Note: the PDK is modified. The flow below ran on IHP SG13G2 with a modified .lib file, in which the cells' delays, pin capacitances and power were randomly rescaled. The results are therefore not those of the original IHP SG13G2. The other PDK files (.lef, .gds, wire RC) are unchanged.

--- src/rtl/cpu_mem_defs.sv ---
// Shared definitions for the memory arbiter slice.
// Contents: default bus widths and burst limit, the arbiter FSM state
// encoding, and the grant codes shown on the debug grant port.
package cpu_mem_defs;

    localparam int unsigned ADDR_W_DEF    = 8;
    localparam int unsigned DATA_W_DEF    = 8;
    localparam int unsigned MAX_BURST_DEF = 4;

    // Each access takes two cycles: an ACC cycle (address/write) and then an RSP cycle (data/ack).
    typedef enum logic [2:0] {
        ST_IDLE    = 3'd0,
        ST_CPU_ACC = 3'd1,
        ST_CPU_RSP = 3'd2,
        ST_DMA_ACC = 3'd3,
        ST_DMA_RSP = 3'd4
    } state_t;

    typedef enum logic [1:0] {
        GNT_NONE = 2'b00,
        GNT_CPU  = 2'b01,
        GNT_DMA  = 2'b10
    } grant_t;

endpackage

--- src/rtl/rr_pick2.sv ---
// Two-way round-robin picker with a DMA lock override. Purely combinational.
// Ports:
//   cpu_req, dma_req : pending requests
//   last_grant       : owner of the most recently completed access
//   lock             : DMA burst lock; DMA wins when it is set and DMA is requesting
//   pick_c           : one-hot pick, bit 0 = CPU, bit 1 = DMA, all zero = none
module rr_pick2
    import cpu_mem_defs::*;
(
    input  logic       cpu_req,
    input  logic       dma_req,
    input  grant_t     last_grant,
    input  logic       lock,
    output logic [1:0] pick_c
);

    always_comb begin
        pick_c = 2'b00;
        if (lock && dma_req) begin
            pick_c = 2'b10;
        end else if (cpu_req && dma_req) begin
            // On a tie, the requester that was not served last wins.
            pick_c = (last_grant == GNT_CPU) ? 2'b10 : 2'b01;
        end else if (cpu_req) begin
            pick_c = 2'b01;
        end else if (dma_req) begin
            pick_c = 2'b10;
        end
    end

endmodule

--- src/rtl/mem_arbiter.sv ---
// Arbiter that lets the CPU path and a DMA/loader port share one synchronous-read memory.
// Every access is an ACC cycle followed by an RSP cycle. Arbitration is round-robin,
// and a DMA burst may lock the memory for at most MAX_BURST beats.
// Ports:
//   Clk, Reset                     : clock, asynchronous active-high reset
//   cpu_req/addr/wdata/write       : CPU request, held until cpu_ack
//   cpu_rdata, cpu_ack             : CPU read data (live in RSP, held afterwards), completion strobe
//   dma_req/addr/wdata/write/last  : DMA request, held until dma_ack; last ends a burst
//   dma_rdata, dma_ack             : DMA read data, completion strobe
//   mem_addr/wdata/write, mem_rdata: memory interface; read data arrives one cycle after the address
//   grant                          : current owner (debug)
module mem_arbiter
    import cpu_mem_defs::*;
#(
    parameter int unsigned ADDR_W    = ADDR_W_DEF,
    parameter int unsigned DATA_W    = DATA_W_DEF,
    parameter int unsigned MAX_BURST = MAX_BURST_DEF
) (
    input  logic              Clk,
    input  logic              Reset,
    input  logic              cpu_req,
    input  logic [ADDR_W-1:0] cpu_addr,
    input  logic [DATA_W-1:0] cpu_wdata,
    input  logic              cpu_write,
    output logic [DATA_W-1:0] cpu_rdata,
    output logic              cpu_ack,
    input  logic              dma_req,
    input  logic [ADDR_W-1:0] dma_addr,
    input  logic [DATA_W-1:0] dma_wdata,
    input  logic              dma_write,
    input  logic              dma_last,
    output logic [DATA_W-1:0] dma_rdata,
    output logic              dma_ack,
    output logic [ADDR_W-1:0] mem_addr,
    output logic [DATA_W-1:0] mem_wdata,
    output logic              mem_write,
    input  logic [DATA_W-1:0] mem_rdata,
    output logic [1:0]        grant
);

    localparam int unsigned CNT_W = $clog2(MAX_BURST + 1);

    state_t              state, state_d;
    grant_t              last_grant, last_grant_d;
    logic                lock, lock_d;
    logic [CNT_W-1:0]    burst_cnt, burst_cnt_d;
    logic [CNT_W-1:0]    burst_inc_c;
    logic [DATA_W-1:0]   cpu_rdata_q, cpu_rdata_d;
    logic [DATA_W-1:0]   dma_rdata_q, dma_rdata_d;
    logic [1:0]          pick_c;

    rr_pick2 u_pick (
        .cpu_req    (cpu_req),
        .dma_req    (dma_req),
        .last_grant (last_grant),
        .lock       (lock),
        .pick_c     (pick_c)
    );

    assign burst_inc_c = burst_cnt + CNT_W'(1);

    // State register
    always_ff @(posedge Clk or posedge Reset) begin
        if (Reset) begin
            state <= ST_IDLE;
        end else begin
            state <= state_d;
        end
    end

    // Arbitration history, burst lock and read-data holding registers
    always_ff @(posedge Clk or posedge Reset) begin
        if (Reset) begin
            last_grant  <= GNT_DMA;
            lock        <= 1'b0;
            burst_cnt   <= '0;
            cpu_rdata_q <= '0;
            dma_rdata_q <= '0;
        end else begin
            last_grant  <= last_grant_d;
            lock        <= lock_d;
            burst_cnt   <= burst_cnt_d;
            cpu_rdata_q <= cpu_rdata_d;
            dma_rdata_q <= dma_rdata_d;
        end
    end

    // Next-state, register updates and memory/requester outputs
    always_comb begin
        state_d      = state;
        last_grant_d = last_grant;
        lock_d       = lock;
        burst_cnt_d  = burst_cnt;
        cpu_rdata_d  = cpu_rdata_q;
        dma_rdata_d  = dma_rdata_q;
        mem_addr     = '0;
        mem_wdata    = '0;
        mem_write    = 1'b0;
        grant        = GNT_NONE;
        cpu_ack      = 1'b0;
        dma_ack      = 1'b0;
        cpu_rdata    = cpu_rdata_q;
        dma_rdata    = dma_rdata_q;

        unique case (state)
            ST_IDLE: begin
                // When the lock holder stops requesting, the burst is released. The picker
                // then arbitrates normally in this same cycle.
                if (lock && !dma_req) begin
                    lock_d      = 1'b0;
                    burst_cnt_d = '0;
                end
                if (pick_c[1]) begin
                    state_d = ST_DMA_ACC;
                end else if (pick_c[0]) begin
                    state_d = ST_CPU_ACC;
                end
            end
            ST_CPU_ACC: begin
                grant     = GNT_CPU;
                mem_addr  = cpu_addr;
                mem_wdata = cpu_wdata;
                mem_write = cpu_write;
                state_d   = ST_CPU_RSP;
            end
            ST_CPU_RSP: begin
                grant        = GNT_CPU;
                cpu_ack      = 1'b1;
                last_grant_d = GNT_CPU;
                state_d      = ST_IDLE;
                if (!cpu_write) begin
                    cpu_rdata   = mem_rdata;
                    cpu_rdata_d = mem_rdata;
                end
            end
            ST_DMA_ACC: begin
                grant     = GNT_DMA;
                mem_addr  = dma_addr;
                mem_wdata = dma_wdata;
                mem_write = dma_write;
                state_d   = ST_DMA_RSP;
            end
            ST_DMA_RSP: begin
                grant        = GNT_DMA;
                dma_ack      = 1'b1;
                last_grant_d = GNT_DMA;
                state_d      = ST_IDLE;
                if (!dma_write) begin
                    dma_rdata   = mem_rdata;
                    dma_rdata_d = mem_rdata;
                end
                // The lock stays set while the burst continues and stays under MAX_BURST beats.
                if (!dma_last && (32'(burst_inc_c) < MAX_BURST)) begin
                    lock_d      = 1'b1;
                    burst_cnt_d = burst_inc_c;
                end else begin
                    lock_d      = 1'b0;
                    burst_cnt_d = '0;
                end
            end
            default: begin
                state_d = ST_IDLE;
            end
        endcase
    end

endmodule
--- config.mk ---
export PLATFORM = ihp-sg13g2
export DESIGN_NAME = mem_arbiter
export DESIGN_NICKNAME = d
export VERILOG_FILES = /design/src/rtl/cpu_mem_defs.sv /design/src/rtl/rr_pick2.sv /design/src/rtl/mem_arbiter.sv
export SDC_FILE = /design/constraint.sdc
export NUM_CORES = 1
export LEC_CHECK = 0
export BUFFER_PORTS_ARGS = -buffer_cell sg13g2_buf_2
export CELL_PAD_IN_SITES_DETAIL_PLACEMENT = 0
export CELL_PAD_IN_SITES_GLOBAL_PLACEMENT = 1
export CORE_MARGIN = 25
export CORE_UTILIZATION = 36
export CTS_CLUSTER_DIAMETER = 40
export DETAILED_ROUTE_END_ITERATION = 7
export LIB_FILES = /design/modified/sg13g2_stdcell_typ_1p20V_25C.lib
export PLACE_DENSITY_LB_ADDON = 0.2
export SYNTH_ARGS = -nofsm -noshare
export SYNTH_HDL_FRONTEND = slang
export SYNTH_SLANG_ARGS = --single-unit
--- constraint.sdc ---
create_clock -name Clk -period 3.2 [get_ports Clk]
set_input_delay 0.48 -clock Clk [delete_from_list [all_inputs] [get_ports Clk]]
set_output_delay 0.48 -clock Clk [all_outputs]
set_load 0.02 [all_outputs]
--- ihp-sg13g2_excerpts/config.mk ---
# Excerpt of ihp-sg13g2/config.mk
# The design's config.mk overrides what is set with ?=.
export DONT_USE_CELLS += \
sg13g2_lgcp_1 \
sg13g2_sighold \
sg13g2_slgcp_1 \
sg13g2_dfrbp_2
export CORE_MARGIN ?= 17.5
export PLACE_DENSITY ?= 0.65
export MIN_ROUTING_LAYER    ?= Metal2
export MAX_ROUTING_LAYER    ?= Metal5
--- ihp-sg13g2_excerpts/tech.lef ---
# Excerpt of ihp-sg13g2/lef/sg13g2_tech.lef
LAYER Metal1
  TYPE ROUTING ;
  DIRECTION HORIZONTAL ;
  PITCH 0.42 ;
  WIDTH 0.16 ;
END Metal1
LAYER Metal2
  TYPE ROUTING ;
  DIRECTION VERTICAL ;
  PITCH 0.48 ;
  WIDTH 0.20 ;
END Metal2
LAYER Metal3
  TYPE ROUTING ;
  DIRECTION HORIZONTAL ;
  PITCH 0.42 ;
  WIDTH 0.20 ;
END Metal3
LAYER Metal4
  TYPE ROUTING ;
  DIRECTION VERTICAL ;
  PITCH 0.48 ;
  WIDTH 0.20 ;
END Metal4
LAYER Metal5
  TYPE ROUTING ;
  DIRECTION HORIZONTAL ;
  PITCH 0.42 ;
  WIDTH 0.20 ;
END Metal5
# Excerpt of ihp-sg13g2/lef/sg13g2_stdcell.lef
SITE CoreSite
  CLASS CORE ;
  SIZE 0.48 BY 3.78 ;
END CoreSite
--- ihp-sg13g2_excerpts/setRC.tcl ---
# Excerpt of ihp-sg13g2/setRC.tcl
# Resistance in kohm and capacitance in pF, per um of wire. Final timing uses extracted values instead.
set_layer_rc -layer Metal2 -resistance 2.53519E-03 -capacitance 1.69121E-04
set_layer_rc -layer Metal3 -resistance 1.54329E-03 -capacitance 1.82832E-04
set_layer_rc -layer Metal4 -resistance 6.31424E-04 -capacitance 1.66454E-04
set_layer_rc -layer Metal5 -resistance 6.84051E-04 -capacitance 8.57431E-05
set_wire_rc -signal -resistance 2.07259E-03 -capacitance 1.73072E-04
set_wire_rc -clock -resistance 2.48603E-03 -capacitance 1.44812E-04
--- ihp-sg13g2_excerpts/modified/cells.lib ---
/* modified .lib: these are not the original PDK's values */
/* Excerpt of the modified library that the flow read. It holds, for a selection of cell families,
   the type with the most instances after synthesis of run 1. It also covers part of the worst setup
   path after synthesis of run 1. Some of that path's arcs have their delay table, with only the
   index points near the path's slews and loads. Of an arc's conditions, only those that set its
   delay on the path are kept. The other tables are samples, cut to their first index points. Other
   cells, attributes and tables are omitted. */
/* /design/modified/sg13g2_stdcell_typ_1p20V_25C.lib (modified) */
library (sg13g2_stdcell_typ_1p20V_25C) {
  delay_model : table_lookup;
  capacitive_load_unit (1,pf);
  leakage_power_unit : "1pW";
  time_unit : "1ns";
  voltage_unit : "1V";
  nom_voltage : 1.2;
  power_lut_template (POWER_7x7ds1) {
    variable_1 : input_transition_time;
    variable_2 : total_output_net_capacitance;
  }
  lu_table_template (TIMING_DELAY_7x7ds1) {
    variable_1 : input_net_transition;
    variable_2 : total_output_net_capacitance;
  }
  power_lut_template (passive_POWER_7x1ds1) {
    variable_1 : input_transition_time;
  }
  cell (sg13g2_a22oi_1) {
    area : 10.8486;
    cell_leakage_power : 211.075;
    pin (Y) {
      direction : "output";
      function : "!((A1*A2)+(B1*B2))";
      max_capacitance : 0.3;
      timing () {
        related_pin : "A1";
        timing_sense : negative_unate;
        timing_type : combinational;
        cell_rise (TIMING_DELAY_7x7ds1) {
          index_1 ("0.0186, 0.0966");
          index_2 ("0.001, 0.0234, 0.039");
          values ( \
            "0.0475863, 0.163284, 0.242652", \
            "0.0721846, 0.192593, 0.27229" \
          );
        }
      }
      internal_power () {
        related_pin : "B2";
        rise_power (POWER_7x7ds1) {
          index_1 ("0.0186, 0.0966, 0.174");
          index_2 ("0.001, 0.0234, 0.039");
          values ( \
            "0.00281697, 0.00308297, 0.00307013", \
            "0.0025287, 0.00283682, 0.00290259", \
            "0.00258575, 0.00281569, 0.0028064" \
          );
        }
      }
    }
    pin (A1) {
      direction : "input";
      capacitance : 0.0037864;
    }
    pin (A2) {
      direction : "input";
      capacitance : 0.00377674;
    }
    pin (B1) {
      direction : "input";
      capacitance : 0.0037062;
    }
    pin (B2) {
      direction : "input";
      capacitance : 0.00367878;
    }
  }
  cell (sg13g2_and2_1) {
    area : 9.072;
    cell_leakage_power : 284.853;
    pin (X) {
      direction : "output";
      function : "(A*B)";
      max_capacitance : 0.3;
      timing () {
        related_pin : "A";
        timing_sense : positive_unate;
        timing_type : combinational;
        cell_rise (TIMING_DELAY_7x7ds1) {
          index_1 ("0.0186, 0.0966");
          index_2 ("0.001, 0.0234");
          values ( \
            "0.0762421, 0.155344", \
            "0.11326, 0.193482" \
          );
        }
      }
    }
    pin (A) {
      direction : "input";
      capacitance : 0.00292394;
    }
    pin (B) {
      direction : "input";
      capacitance : 0.00291654;
    }
  }
  cell (sg13g2_buf_16) {
    area : 45.36;
    cell_leakage_power : 1704.03;
    pin (X) {
      direction : "output";
      function : "A";
      max_capacitance : 4.8;
      timing () {
        related_pin : "A";
        timing_sense : positive_unate;
        timing_type : combinational;
        cell_rise (TIMING_DELAY_7x7ds1) {
          index_1 ("0.0186, 0.0966, 0.174");
          index_2 ("0.001, 0.3744, 0.624");
          values ( \
            "0.0520517, 0.120846, 0.161823", \
            "0.0870573, 0.156962, 0.197852", \
            "0.109764, 0.181543, 0.222252" \
          );
        }
      }
    }
    pin (A) {
      direction : "input";
      capacitance : 0.0172204;
    }
  }
  cell (sg13g2_dfrbpq_1) {
    area : 48.9888;
    cell_leakage_power : 949.56;
    pin (Q) {
      direction : "output";
      function : "IQ";
      max_capacitance : 0.3;
      timing () {
        related_pin : "CLK";
        timing_sense : non_unate;
        timing_type : rising_edge;
        cell_rise (TIMING_DELAY_7x7ds1) {
          index_1 ("0.0186, 0.0966, 0.174");
          index_2 ("0.001, 0.0234");
          values ( \
            "0.192264, 0.272514", \
            "0.238476, 0.319433", \
            "0.270049, 0.350857" \
          );
        }
      }
    }
    pin (CLK) {
      direction : "input";
      capacitance : 0.00360058;
      internal_power () {
        rise_power (passive_POWER_7x1ds1) {
          index_1 ("0.0186, 0.0966, 0.174");
          values ( \
            "0.00762229, 0.00735574, 0.00737396" \
          );
        }
      }
    }
    pin (D) {
      direction : "input";
      capacitance : 0.00184551;
    }
    pin (RESET_B) {
      direction : "input";
      capacitance : 0.00661266;
    }
    ff (IQ,IQN) {
      clear : "RESET_B'";
      clocked_on : "CLK";
      next_state : "D";
    }
  }
  cell (sg13g2_inv_1) {
    area : 5.4432;
    cell_leakage_power : 137.977;
    pin (Y) {
      direction : "output";
      function : "!(A)";
      max_capacitance : 0.3;
      timing () {
        related_pin : "A";
        timing_sense : negative_unate;
        timing_type : combinational;
        cell_rise (TIMING_DELAY_7x7ds1) {
          index_1 ("0.0186, 0.0966, 0.174");
          index_2 ("0.001, 0.0234, 0.039");
          values ( \
            "0.0199478, 0.08235, 0.124293", \
            "0.0386384, 0.123558, 0.167172", \
            "0.0479755, 0.156199, 0.2049" \
          );
        }
      }
    }
    pin (A) {
      direction : "input";
      capacitance : 0.00364166;
    }
  }
  cell (sg13g2_mux2_1) {
    area : 18.144;
    cell_leakage_power : 302.997;
    pin (X) {
      direction : "output";
      function : "(!S*A0)+(S*A1)";
      max_capacitance : 0.3;
      timing () {
        related_pin : "S";
        timing_sense : negative_unate;
        timing_type : combinational;
        when : "(A0 * !A1)";
        cell_fall (TIMING_DELAY_7x7ds1) {
          index_1 ("0.174, 0.3294, 0.6408");
          index_2 ("0.001, 0.0234, 0.039");
          values ( \
            "0.282168, 0.378363, 0.431504", \
            "0.326722, 0.423054, 0.476049", \
            "0.391889, 0.488256, 0.54139" \
          );
        }
      }
      internal_power () {
        related_pin : "S";
        rise_power (POWER_7x7ds1) {
          index_1 ("0.0186, 0.0966");
          index_2 ("0.001, 0.0234, 0.039");
          values ( \
            "0.00798756, 0.00832249, 0.00834669", \
            "0.00790718, 0.00822512, 0.00827651" \
          );
        }
      }
    }
    pin (A0) {
      direction : "input";
      capacitance : 0.00350349;
    }
    pin (A1) {
      direction : "input";
      capacitance : 0.00363461;
    }
    pin (S) {
      direction : "input";
      capacitance : 0.00636339;
    }
  }
  cell (sg13g2_nand2_1) {
    area : 7.2576;
    cell_leakage_power : 147.055;
    pin (Y) {
      direction : "output";
      function : "!(A*B)";
      max_capacitance : 0.3;
    }
    pin (A) {
      direction : "input";
      capacitance : 0.0040403;
    }
    pin (B) {
      direction : "input";
      capacitance : 0.00416937;
    }
  }
  cell (sg13g2_nand2_2) {
    area : 10.8864;
    pin (Y) {
      direction : "output";
      function : "!(A*B)";
      max_capacitance : 0.6;
      timing () {
        related_pin : "B";
        timing_sense : negative_unate;
        timing_type : combinational;
        cell_fall (TIMING_DELAY_7x7ds1) {
          index_1 ("0.0186, 0.0966, 0.174");
          index_2 ("0.001, 0.0468");
          values ( \
            "0.0486327, 0.193118", \
            "0.0831655, 0.246722", \
            "0.102553, 0.292469" \
          );
        }
      }
    }
    pin (A) {
      direction : "input";
      capacitance : 0.00782827;
    }
    pin (B) {
      direction : "input";
      capacitance : 0.00799838;
    }
  }
  cell (sg13g2_nor2_1) {
    area : 7.2576;
    cell_leakage_power : 96.1913;
    pin (Y) {
      direction : "output";
      function : "!(A+B)";
      max_capacitance : 0.3;
    }
    pin (A) {
      direction : "input";
      capacitance : 0.00413532;
    }
    pin (B) {
      direction : "input";
      capacitance : 0.00396992;
    }
  }
  cell (sg13g2_nor2_2) {
    area : 10.8864;
    pin (Y) {
      direction : "output";
      function : "!(A+B)";
      max_capacitance : 0.3;
      timing () {
        related_pin : "B";
        timing_sense : negative_unate;
        timing_type : combinational;
        cell_rise (TIMING_DELAY_7x7ds1) {
          index_1 ("0.0186, 0.0966");
          index_2 ("0.039, 0.0648");
          values ( \
            "0.153673, 0.232947", \
            "0.190721, 0.270549" \
          );
        }
      }
    }
    pin (A) {
      direction : "input";
      capacitance : 0.00789252;
    }
    pin (B) {
      direction : "input";
      capacitance : 0.00762188;
    }
  }
  cell (sg13g2_nor2b_2) {
    area : 12.7008;
    pin (Y) {
      direction : "output";
      function : "!(A+!B_N)";
      max_capacitance : 0.6;
      timing () {
        related_pin : "B_N";
        timing_sense : positive_unate;
        timing_type : combinational;
        cell_rise (TIMING_DELAY_7x7ds1) {
          index_1 ("0.0186, 0.0966");
          index_2 ("0.001, 0.0468");
          values ( \
            "0.0832707, 0.226821", \
            "0.123579, 0.267255" \
          );
        }
      }
    }
    pin (A) {
      direction : "input";
      capacitance : 0.00771344;
    }
    pin (B_N) {
      direction : "input";
      capacitance : 0.00364544;
    }
  }
  cell (sg13g2_o21ai_1) {
    area : 9.072;
    cell_leakage_power : 159.566;
    pin (Y) {
      direction : "output";
      function : "!((A1+A2)*B1)";
      max_capacitance : 0.3;
      timing () {
        related_pin : "A1";
        timing_sense : negative_unate;
        timing_type : combinational;
        cell_rise (TIMING_DELAY_7x7ds1) {
          index_1 ("0.0186, 0.0966, 0.174");
          index_2 ("0.001, 0.0234, 0.039");
          values ( \
            "0.0688467, 0.230336, 0.340914", \
            "0.0982087, 0.263713, 0.374582", \
            "0.117301, 0.292278, 0.403553" \
          );
        }
      }
    }
    pin (A1) {
      direction : "input";
      capacitance : 0.0043493;
    }
    pin (A2) {
      direction : "input";
      capacitance : 0.00430937;
    }
    pin (B1) {
      direction : "input";
      capacitance : 0.00414042;
    }
  }
  cell (sg13g2_or2_1) {
    area : 9.072;
    cell_leakage_power : 150.512;
    pin (X) {
      direction : "output";
      function : "(A+B)";
      max_capacitance : 0.3;
      timing () {
        related_pin : "A";
        timing_sense : positive_unate;
        timing_type : combinational;
        cell_rise (TIMING_DELAY_7x7ds1) {
          index_1 ("0.0186, 0.0966");
          index_2 ("0.001, 0.0234, 0.039");
          values ( \
            "0.069331, 0.150479, 0.203902", \
            "0.115042, 0.196834, 0.250322" \
          );
        }
      }
    }
    pin (A) {
      direction : "input";
      capacitance : 0.00269094;
    }
    pin (B) {
      direction : "input";
      capacitance : 0.00250386;
    }
  }
}
Results with the modified .lib:
**Cells and area after synthesis of run 1, for the excerpt's cell types**

Instances and area:

| cell type | count | area of all instances (µm²) |
|---|---|---|
| dfrbpq_1 | 24 | 1175.7 |
| inv_1 | 22 | 119.8 |
| a22oi_1 | 18 | 195.3 |
| mux2_1 | 17 | 308.4 |
| nor2_1 | 6 | 43.5 |
| o21ai_1 | 5 | 45.4 |
| nand2_1 | 4 | 29.0 |
| buf_16 | 2 | 90.7 |
| nand2_2 | 2 | 21.8 |
| nor2_2 | 2 | 21.8 |
| and2_1 | 2 | 18.1 |
| or2_1 | 2 | 18.1 |
| nor2b_2 | 1 | 12.7 |
| types not in the excerpt (10) | 16 | 159.7 |
| total | 123 | 2260.1 |

**Slew, load and delay along the worst setup path after synthesis of run 1**

OpenSTA, ideal clock, no wires.

- Path type: reg2out
- Launch clock arrival: 0.0000 ns

Arcs:

| cell type | arc | transitions | slew at the input (ns) | fanout | output load (pF) | arc delay (ns) | arrival at the output (ns) |
|---|---|---|---|---|---|---|---|
| dfrbpq_1 | CLK->Q | rise->rise | 0.0000 | 1 | 0.0175 | 0.2403 | 0.2403 |
| buf_16 | A->X | rise->rise | 0.0990 | 7 | 0.0347 | 0.0941 | 0.3344 |
| nor2b_2 | B_N->Y | rise->rise | 0.0244 | 2 | 0.0113 | 0.1186 | 0.4530 |
| nand2_2 | B->Y | rise->fall | 0.0690 | 3 | 0.0151 | 0.1191 | 0.5720 |
| nor2_2 | B->Y | fall->rise | 0.0877 | 8 | 0.0514 | 0.2248 | 0.7968 |
| mux2_1 | S->X | rise->fall | 0.2414 | 2 | 0.0219 | 0.3911 | 1.1879 |

- Arrival: 1.1879 ns
- Required time: 2.7200 ns
- Path slack: 1.5321 ns

Results with the modified .lib:
==> flow_metrics.tcl, run 1 <==
set metrics [dict create \
    endpoint_kind "primary output" \
    yosys_register_bits 24 \
    drc 0 \
    setup_viol 0 \
    hpwlAfterDp_um 5350 \
    yosys-top-cells-area "dfrbpq_1 52%, mux2_1 14%, a22oi_1 8.6%" \
    vias 1145 \
    syn_area_per_cell_um2 18.4 \
    final_hold_viol_count 0 \
    yosys-top-cells-count "24 x dfrbpq_1, 22 x inv_1, 18 x a22oi_1" \
    synth_top_area_share_pct 52.0 \
    fill_cells 350 \
    maxSlewHeadroom_pct 85.1 \
    min_period_ps 2120 \
    cts_buffer_depth 2 \
    die_y_um 129 \
    drt-metal2-wl_um 2750 \
    path_max_fanout 8 \
    crit_type "flip-flop to primary output" \
    synth.distinct_cells 23 \
    final_layout_size_suffix_gt1_share_pct 44.6 \
    clkLatencyLatePin_ps 180 \
    rsz0062_at_grt "false" \
    firstDrtPassIters 4 \
    taps 0 \
    p_per_area_nw_per_um2 388 \
    boundaryPins 84 \
    initial_utilization_pct 38.0 \
    yosys.area.top_type "dfrbpq_1" \
    drv_fanout 0 \
    status "finished, final reports clean" \
    hp-class "flip-flop to flip-flop" \
    cp_data_arrival_time_ps 1640 \
    clkTransAtPathRegs_ps 50 \
    antenna_found_initial 0 \
    irDropWorstVdd_v 0.00177 \
    core_area_um2 5950 \
    cp-start-kind "flip-flop" \
    fmax_ghz 0.471 \
    fp-row-count 20 \
    required_ps 2720 \
    area_growth_pct 33.4 \
    holdWs_ps 395 \
    cts_max_level 2 \
    tns_ps 0 \
    syn-cell-area_um2 2260 \
    grt_first_pass_wirelength_um 8960 \
    ant_nets 0 \
    ys_warn_count 1 \
    final_area_um2 3020 \
    portBuffers 83 \
    grt_usage_pct 5.20 \
    slew_violations 0 \
    antennaDiodeCount 0 \
    avgViaCountPerCell 5.38 \
    synth_cells 123 \
    place_area_um2 2940 \
    wl_metal4_um 49 \
    wl_metal3_um 3450 \
    die_x_um 129 \
    synth_nets 170 \
    routedWlPerCell_um 29.3 \
    die-area_um2 16700 \
    cts_made_buffers 5 \
    ctsResizeCount 0 \
    timing.final.crit_share_pct 66.3 \
    seq_area_frac_synth_pct 52.0 \
    wl_um 6250 \
    drv_cap 0 \
    synthFlopType "dfrbpq_1" \
    gp_congestion 0.602 \
    nets 262 \
    tightest_slew_ps 373 \
    grt_max_degree 9 \
    ctsHoldBuffers 0 \
    fin_skew_ps 4.05 \
    cts_setup_buffers 0 \
    numClockSinks 24 \
    drt-initial-drc-count 39 \
    synth_most_common_cell "dfrbpq_1" \
    gr-total-overflow 0 \
    cts-root-buf "buf_4" \
    first_global_vias 1282 \
    p_leak_uw 0.270 \
    cts_tree "built" \
]
-- worst max-delay path, stage by stage, from the launching register on --
cell      delay, ps
dfrbpq_1        330
nor2_2          170
nand2_2         160
or2_1           370
mux2_1          320
buf_2           110
-- area by class of cell --
| class | count | area, um^2 | share of cell area [%] |
|---|---|---|---|
| sequential | 24 | 1180 | 39.0 |
| multi-input combinational | 70 | 826 | 27.4 |
| timing repair buffer | 91 | 811 | 26.9 |
| inverter | 23 | 131 | 4.33 |
| clock buffer | 5 | 72.6 | 2.41 |
-- power by group --
part | internal (uW) | switching [uW]
sequential | 415 | 55.7
clock | 49.8 | 72.3
combinational | 225 | 353
-- flip-flops by register name (all words and copies together) (netlist names) --
register     cells
cpu_rdata_q      8
burst_cnt        2
state            3
lock             1
dma_rdata_q      8
last_grant       2
-- per-stage QoR --
stage	setup slack (ps)	utilization, %	cells	total power [uW]
floorplan	1530	-	123	866
global placement	1320	49.5	208	1050
detailed placement	1280	49.5	208	1060
CTS	1060	50.7	213	1190
global route	964	50.7	213	1250
finish	1080	50.7	213	1170
-- cell families (layout without fill, tap and decap cells) --
family                 count (synthesis)  count (layout)  share of synthesized area, %
buffers and inverters                 29             119                          11.5
AND/OR/NAND/NOR                       27              27                          11.0
AO/OA/AOI/OAI                         26              26                          11.9
flip-flops                            24              24                          52.0
multiplexers                          17              17                          13.6
-- path summary, 6_finish.rpt --
kind | from | endpoint | slack (ps) | cells past startpoint
max reg2reg | state[0]$_DFFE_PP0P_ | dma_rdata_q[2]$_DFF_PP0_ | 1690 | 4
max | state[0]$_DFFE_PP0P_ | dma_rdata[2] | 1080 | 5
min reg2reg | last_grant[0]$_DFFE_PP0P_ | last_grant[0]$_DFFE_PP0P_ | 400 | 2
max in group asynchronous | Reset | cpu_rdata_q[6]$_DFF_PP0_ | 1980 | 4
min in group asynchronous | Reset | last_grant[0]$_DFFE_PP0P_ | 610 | 2
min | last_grant[0]$_DFFE_PP0P_ | last_grant[0]$_DFFE_PP0P_ | 400 | 2
-- metal layers --
metal	GRT usage, %	part of all wire [%]
Metal2	10.6	44
Metal3	10.2	55
Metal4	0	0.78
Metal5	0	0
-- cells in the final DEF (no fill, tap or decap) --
master and count:
dfrbpq_1 24, nand2_1 4, a21oi_1 3, a22oi_1 18
or2_1 2, nand3b_1 1, nor2_2 2, and2_1 2
buf_4 5, nor3_2 1, buf_2 83, inv_1 22
inv_4 1, nor2_1 6, nor2b_2 1, nand2b_1 2
o21ai_1 5, nand2_2 2, mux2_1 17, buf_1 8
nor3_1 2, nor2b_1 2
Power figures use the tool's default switching activity.
==> run 2: changes to the inputs <==
--- a/config.mk
+++ b/config.mk
@@ -9,7 +9,7 @@
 export CELL_PAD_IN_SITES_DETAIL_PLACEMENT = 0
 export CELL_PAD_IN_SITES_GLOBAL_PLACEMENT = 1
 export CORE_MARGIN = 25
-export CORE_UTILIZATION = 36
+export CORE_UTILIZATION = 33
 export CTS_CLUSTER_DIAMETER = 40
 export DETAILED_ROUTE_END_ITERATION = 7
 export LIB_FILES = /design/modified/sg13g2_stdcell_typ_1p20V_25C.lib
==> constraint.sdc (replaced) <==
create_clock -name Clk -period 2.15 [get_ports Clk]
set_input_delay 0.3225 -clock Clk [delete_from_list [all_inputs] [get_ports Clk]]
set_output_delay 0.3225 -clock Clk [all_outputs]
set_load 0.02 [all_outputs]
Results with the modified .lib:
==> flow_metrics.tcl, run 2 (synthesis results as in run 1) <==
set metrics [dict create \
    status "finished, final reports clean" \
    p_leak_uw 0.314 \
    layout_commonest_cell "buf_2" \
    rr_startpoint "state[1]$_DFFE_PP0P_" \
    grt_first_pass_wirelength_um 9350 \
    min_period_ps 1960 \
    antennaDiodeCount 0 \
    ctsHoldBuffers 0 \
    clkLatencyLatePin_ps 180 \
    hp-class "input port to flip-flop" \
    slowest_stage "dfrbpq_1" \
    drv_fanout 0 \
    nets 262 \
    multi_input_area_um2 826 \
    crit_type "flip-flop to primary output" \
    first_global_vias 1276 \
    finalNonFillerCells 213 \
    numClockSinks 24 \
    final_cell_mix "84 x buf_2, 24 x dfrbpq_1, 22 x inv_1" \
    drv_cap 0 \
    clkTransAtPathRegs_ps 50 \
    initial_utilization_pct 34.7 \
    die_y_um 133 \
    ant_nets 0 \
    numPlacedInstances 208 \
    cts_tree "built" \
    wl_um 6450 \
    final_layout_size_suffix_gt1_share_pct 45.1 \
    required_ps 1830 \
    core_area_um2 6520 \
    routedWlPerCell_um 30.3 \
    firstDrtPassIters 4 \
    slowest_delay_ps 350 \
    final_area_um2 3020 \
    vias 1142 \
    tns_ps 0 \
    drt-initial-drc-count 53 \
    p_per_area_nw_per_um2 577 \
    min_from "dma_req" \
    ff2ff_path_depth 4 \
    hpwlAfterDp_um 5470 \
    cts_buffer_depth 2 \
    cts-root-buf "buf_4" \
    slew_violations 0 \
    r2r-end "cpu_rdata_q[3]$_DFF_PP0_" \
    taps 0 \
    drc 0 \
    crit_chain "nor2b_2 -> nand2_2 -> nor2_2 -> mux2_1 -> buf_2" \
    maxSlewHeadroom_pct 86.3 \
    reg.largest.list "cpu_rdata_q x8, dma_rdata_q x8, state x3" \
    gr-total-overflow 0 \
    final_util_pct 46.3 \
    setup_viol 0 \
    final_hold_viol_count 0 \
    cts_made_buffers 5 \
    cts_setup_buffers 0 \
    total_power_uw 1740 \
    antenna_found_initial 0 \
    fill_cells 395 \
    ctsResizeCount 0 \
    cp-start-kind "flip-flop" \
    path_max_fanout 8 \
    cp_data_arrival_time_ps 1640 \
    whs_endpoint "state[1]$_DFFE_PP0P_" \
    grt_usage_pct 4.99 \
    fmax_ghz 0.509 \
    boundaryPins 84 \
    area_growth_pct 33.5 \
    rsz0062_at_grt "false" \
    portBuffers 83 \
    avgViaCountPerCell 5.36 \
    register_area_um2 1180 \
    gp_congestion 0.594 \
    die_x_um 133 \
    endpoint_kind "primary output" \
    critPathBufInv 1 \
    path_delay_family "simple AND/OR/NAND/NOR gates" \
    min_delay_path_depth 3 \
    grt_max_degree 9 \
    tightest_slew_ps 343 \
    die-area_um2 17600 \
    reg2reg_setup_slack_ps 650 \
    timing.final.crit_share_pct 91.4 \
    cts_max_level 2 \
    fp-row-count 21 \
    place_area_um2 2940 \
    fin_skew_ps 4.75 \
    irDropWorstVdd_v 0.00241 \
]
-- run 2: changes by cell type in the layout (fill, tap and decap cells not counted) --
cell / before / now
buf_2: 83 / 84
buf_1: 8 / 7
-- run 2: per-layer routing --
layer / global-route usage, % / share of wire, % / routed length [um]
Metal2: 11.0 / 46 / 2980
Metal4: 0 / 1.3 / 81
Metal5: 0 / 0 / 0
Metal3: 9.14 / 53 / 3390
-- run 2: cell type report --
| class | instances | area share (%) |
|---|---|---|
| Timing Repair Buffer | 91 | 26.9 |
| Sequential cell | 24 | 39.0 |
| Inverter | 23 | 4.33 |
| Multi-Input combinational cell | 70 | 27.4 |
| Clock buffer | 5 | 2.41 |
-- run 2: power by group --
group	total [uW]	internal [uW]	switching, uW
clock	184	74.2	109
sequential	699	617	81.9
combinational	859	335	523
-- run 2: worst reg2reg max path: stages, from the launching register on --
cell and delay, ps:
dfrbpq_1 350, nor2b_2 200, nand2_2 150, nor2_2 290, mux2_1 350
-- run 2: worst max path at each step --
stage,startpoint,to,cells past startpoint
floorplan,state[1]$_DFFE_PP0P_,cpu_rdata[0],5
global placement,state[1]$_DFFE_PP0P_,cpu_rdata[7],5
detailed placement,state[1]$_DFFE_PP0P_,cpu_rdata[4],5
CTS,state[1]$_DFFE_PP0P_,cpu_rdata[3],5
global route,state[1]$_DFFE_PP0P_,dma_rdata[6],5
finish,state[1]$_DFFE_PP0P_,cpu_rdata[3],5
-- run 2: per-stage QoR --
step	worst slack, ps	hold slack, ps
global route	47.1	373
finish	185	366
global placement	407	388
detailed placement	383	386
CTS	146	361
floorplan	640	357
==> run 3: changes to the inputs <==
--- a/config.mk
+++ b/config.mk
@@ -6,10 +6,10 @@
 export NUM_CORES = 1
 export LEC_CHECK = 0
 export BUFFER_PORTS_ARGS = -buffer_cell sg13g2_buf_2
-export CELL_PAD_IN_SITES_DETAIL_PLACEMENT = 0
-export CELL_PAD_IN_SITES_GLOBAL_PLACEMENT = 1
+export CELL_PAD_IN_SITES_DETAIL_PLACEMENT = 1
+export CELL_PAD_IN_SITES_GLOBAL_PLACEMENT = 2
 export CORE_MARGIN = 25
-export CORE_UTILIZATION = 33
+export CORE_UTILIZATION = 27
 export CTS_CLUSTER_DIAMETER = 40
 export DETAILED_ROUTE_END_ITERATION = 7
 export LIB_FILES = /design/modified/sg13g2_stdcell_typ_1p20V_25C.lib
Results with the modified .lib:
==> flow_metrics.tcl, run 3 (synthesis results as in run 1) <==
set metrics [dict create \
    fp-row-count 23 \
    final_cell_mix "83 x buf_2, 24 x dfrbpq_1, 22 x inv_1" \
    drv_cap 0 \
    cts_tree "built" \
    layout_commonest_cell "buf_2" \
    numClockSinks 24 \
    setup_viol 0 \
    boundaryPins 84 \
    gr-total-overflow 0 \
    routedWlPerCell_um 33.4 \
    p_leak_uw 0.399 \
    cts_max_level 2 \
    cts_made_buffers 5 \
    core_area_um2 7890 \
    whs_endpoint "state[1]$_DFFE_PP0P_" \
    required_ps 1830 \
    firstDrtPassIters 4 \
    vias 1160 \
    grt_first_pass_wirelength_um 10200 \
    die-area_um2 20000 \
    drc 0 \
    drt-metal2-wl_um 4360 \
    gp_congestion 0.531 \
    clkTransAtPathRegs_ps 50 \
    drv_fanout 0 \
    tns_ps 0 \
    wl_um 7120 \
    place_area_um2 2940 \
    min_from "dma_req" \
    hpwlAfterDp_um 6090 \
    die_y_um 142 \
    crit_type "flip-flop to primary output" \
    ant_nets 0 \
    tightest_slew_ps 362 \
    ctsHoldBuffers 0 \
    nets 262 \
    hp-class "input port to flip-flop" \
    fin_skew_ps 2.94 \
    antenna_found_initial 0 \
    antennaDiodeCount 0 \
    cp-start-kind "flip-flop" \
    initial_utilization_pct 28.7 \
    min_period_ps 2010 \
    first_global_vias 1263 \
    final_hold_viol_count 0 \
    fmax_ghz 0.499 \
    area_growth_pct 33.4 \
    path_max_fanout 8 \
    rr_startpoint "state[0]$_DFFE_PP0P_" \
    ctsResizeCount 0 \
    clkLatencyLatePin_ps 180 \
    reg2reg_setup_slack_ps 600 \
    cts-root-buf "buf_4" \
    avgViaCountPerCell 5.45 \
    taps 0 \
    timing.final.crit_share_pct 93.3 \
    min_delay_path_depth 3 \
    final_area_um2 3020 \
    cp_data_arrival_time_ps 1680 \
    cts_buffer_depth 2 \
    wl_metal3_um 2610 \
    grt_max_degree 9 \
    grt_usage_pct 4.82 \
    cp-startpoint "state[0]$_DFFE_PP0P_" \
    portBuffers 83 \
    drt-initial-drc-count 41 \
    cts_setup_buffers 0 \
    slew_violations 0 \
    ff2ff_path_depth 4 \
    endpoint_kind "primary output" \
    p_per_area_nw_per_um2 586 \
    wl_metal4_um 162 \
    final_layout_size_suffix_gt1_share_pct 44.6 \
    reg.largest.list "cpu_rdata_q x8, dma_rdata_q x8, state x3" \
    die_x_um 142 \
    r2r-end "dma_rdata_q[6]$_DFF_PP0_" \
    status "finished, final reports clean" \
    irDropWorstVdd_v 0.00235 \
    rsz0062_at_grt "false" \
    maxSlewHeadroom_pct 85.6 \
]
==> run 3: how the worst max path moves through the flow <==
stage | endpoint | slack (ps)
4_1_cts | dma_rdata[7] | 120
5_1_grt | dma_rdata[7] | 20
3_5_place_dp | dma_rdata[6] | 340
6_report | dma_rdata[6] | 140
2_1_floorplan | cpu_rdata[0] | 640
3_3_place_gp | cpu_rdata[4] | 410
==> run 3: metal layers <==
metal / part of all wire, % / GRT usage, % / up-vias
Metal1: - / - / 612
Metal2: 61 / 13.7 / 534
Metal3: 37 / 6.48 / 14
Metal4: 2.3 / 0 / 0
Metal5: 0 / 0 / -
==> run 3: critical path, cell delays in order (launching register included) <==
cell and delay [ps]:
dfrbpq_1 330, nor2_2 180, nand2_2 180, or2_1 370, mux2_1 320, buf_2 120
==> run 3: area by class of cell <==
class | instances | area (um^2)
Fill cell | 586 | 4870
Sequential cell | 24 | 1180
Multi-Input combinational cell | 70 | 826
Timing Repair Buffer | 91 | 811
Inverter | 23 | 131
Clock buffer | 5 | 72.6
==> run 3: power breakdown <==
group | total (uW) | switching [uW] | internal, uW
clock network | 184 | 109 | 74.2
registers | 704 | 87.1 | 617
logic | 879 | 543 | 335
==> run 3: metrics by stage <==
step           instances  utilization (%)  hold WS, ps  power [uW]  setup WS (ps)
2_1_floorplan        123                -          357        1290            640
3_3_place_gp         208             37.3          383        1580            409
3_5_place_dp         208             37.3          400        1610            345
4_1_cts              213             38.2          364        1800            120
5_1_grt              213             38.2          369        1890           18.1
6_report             213             38.2          367        1770            144
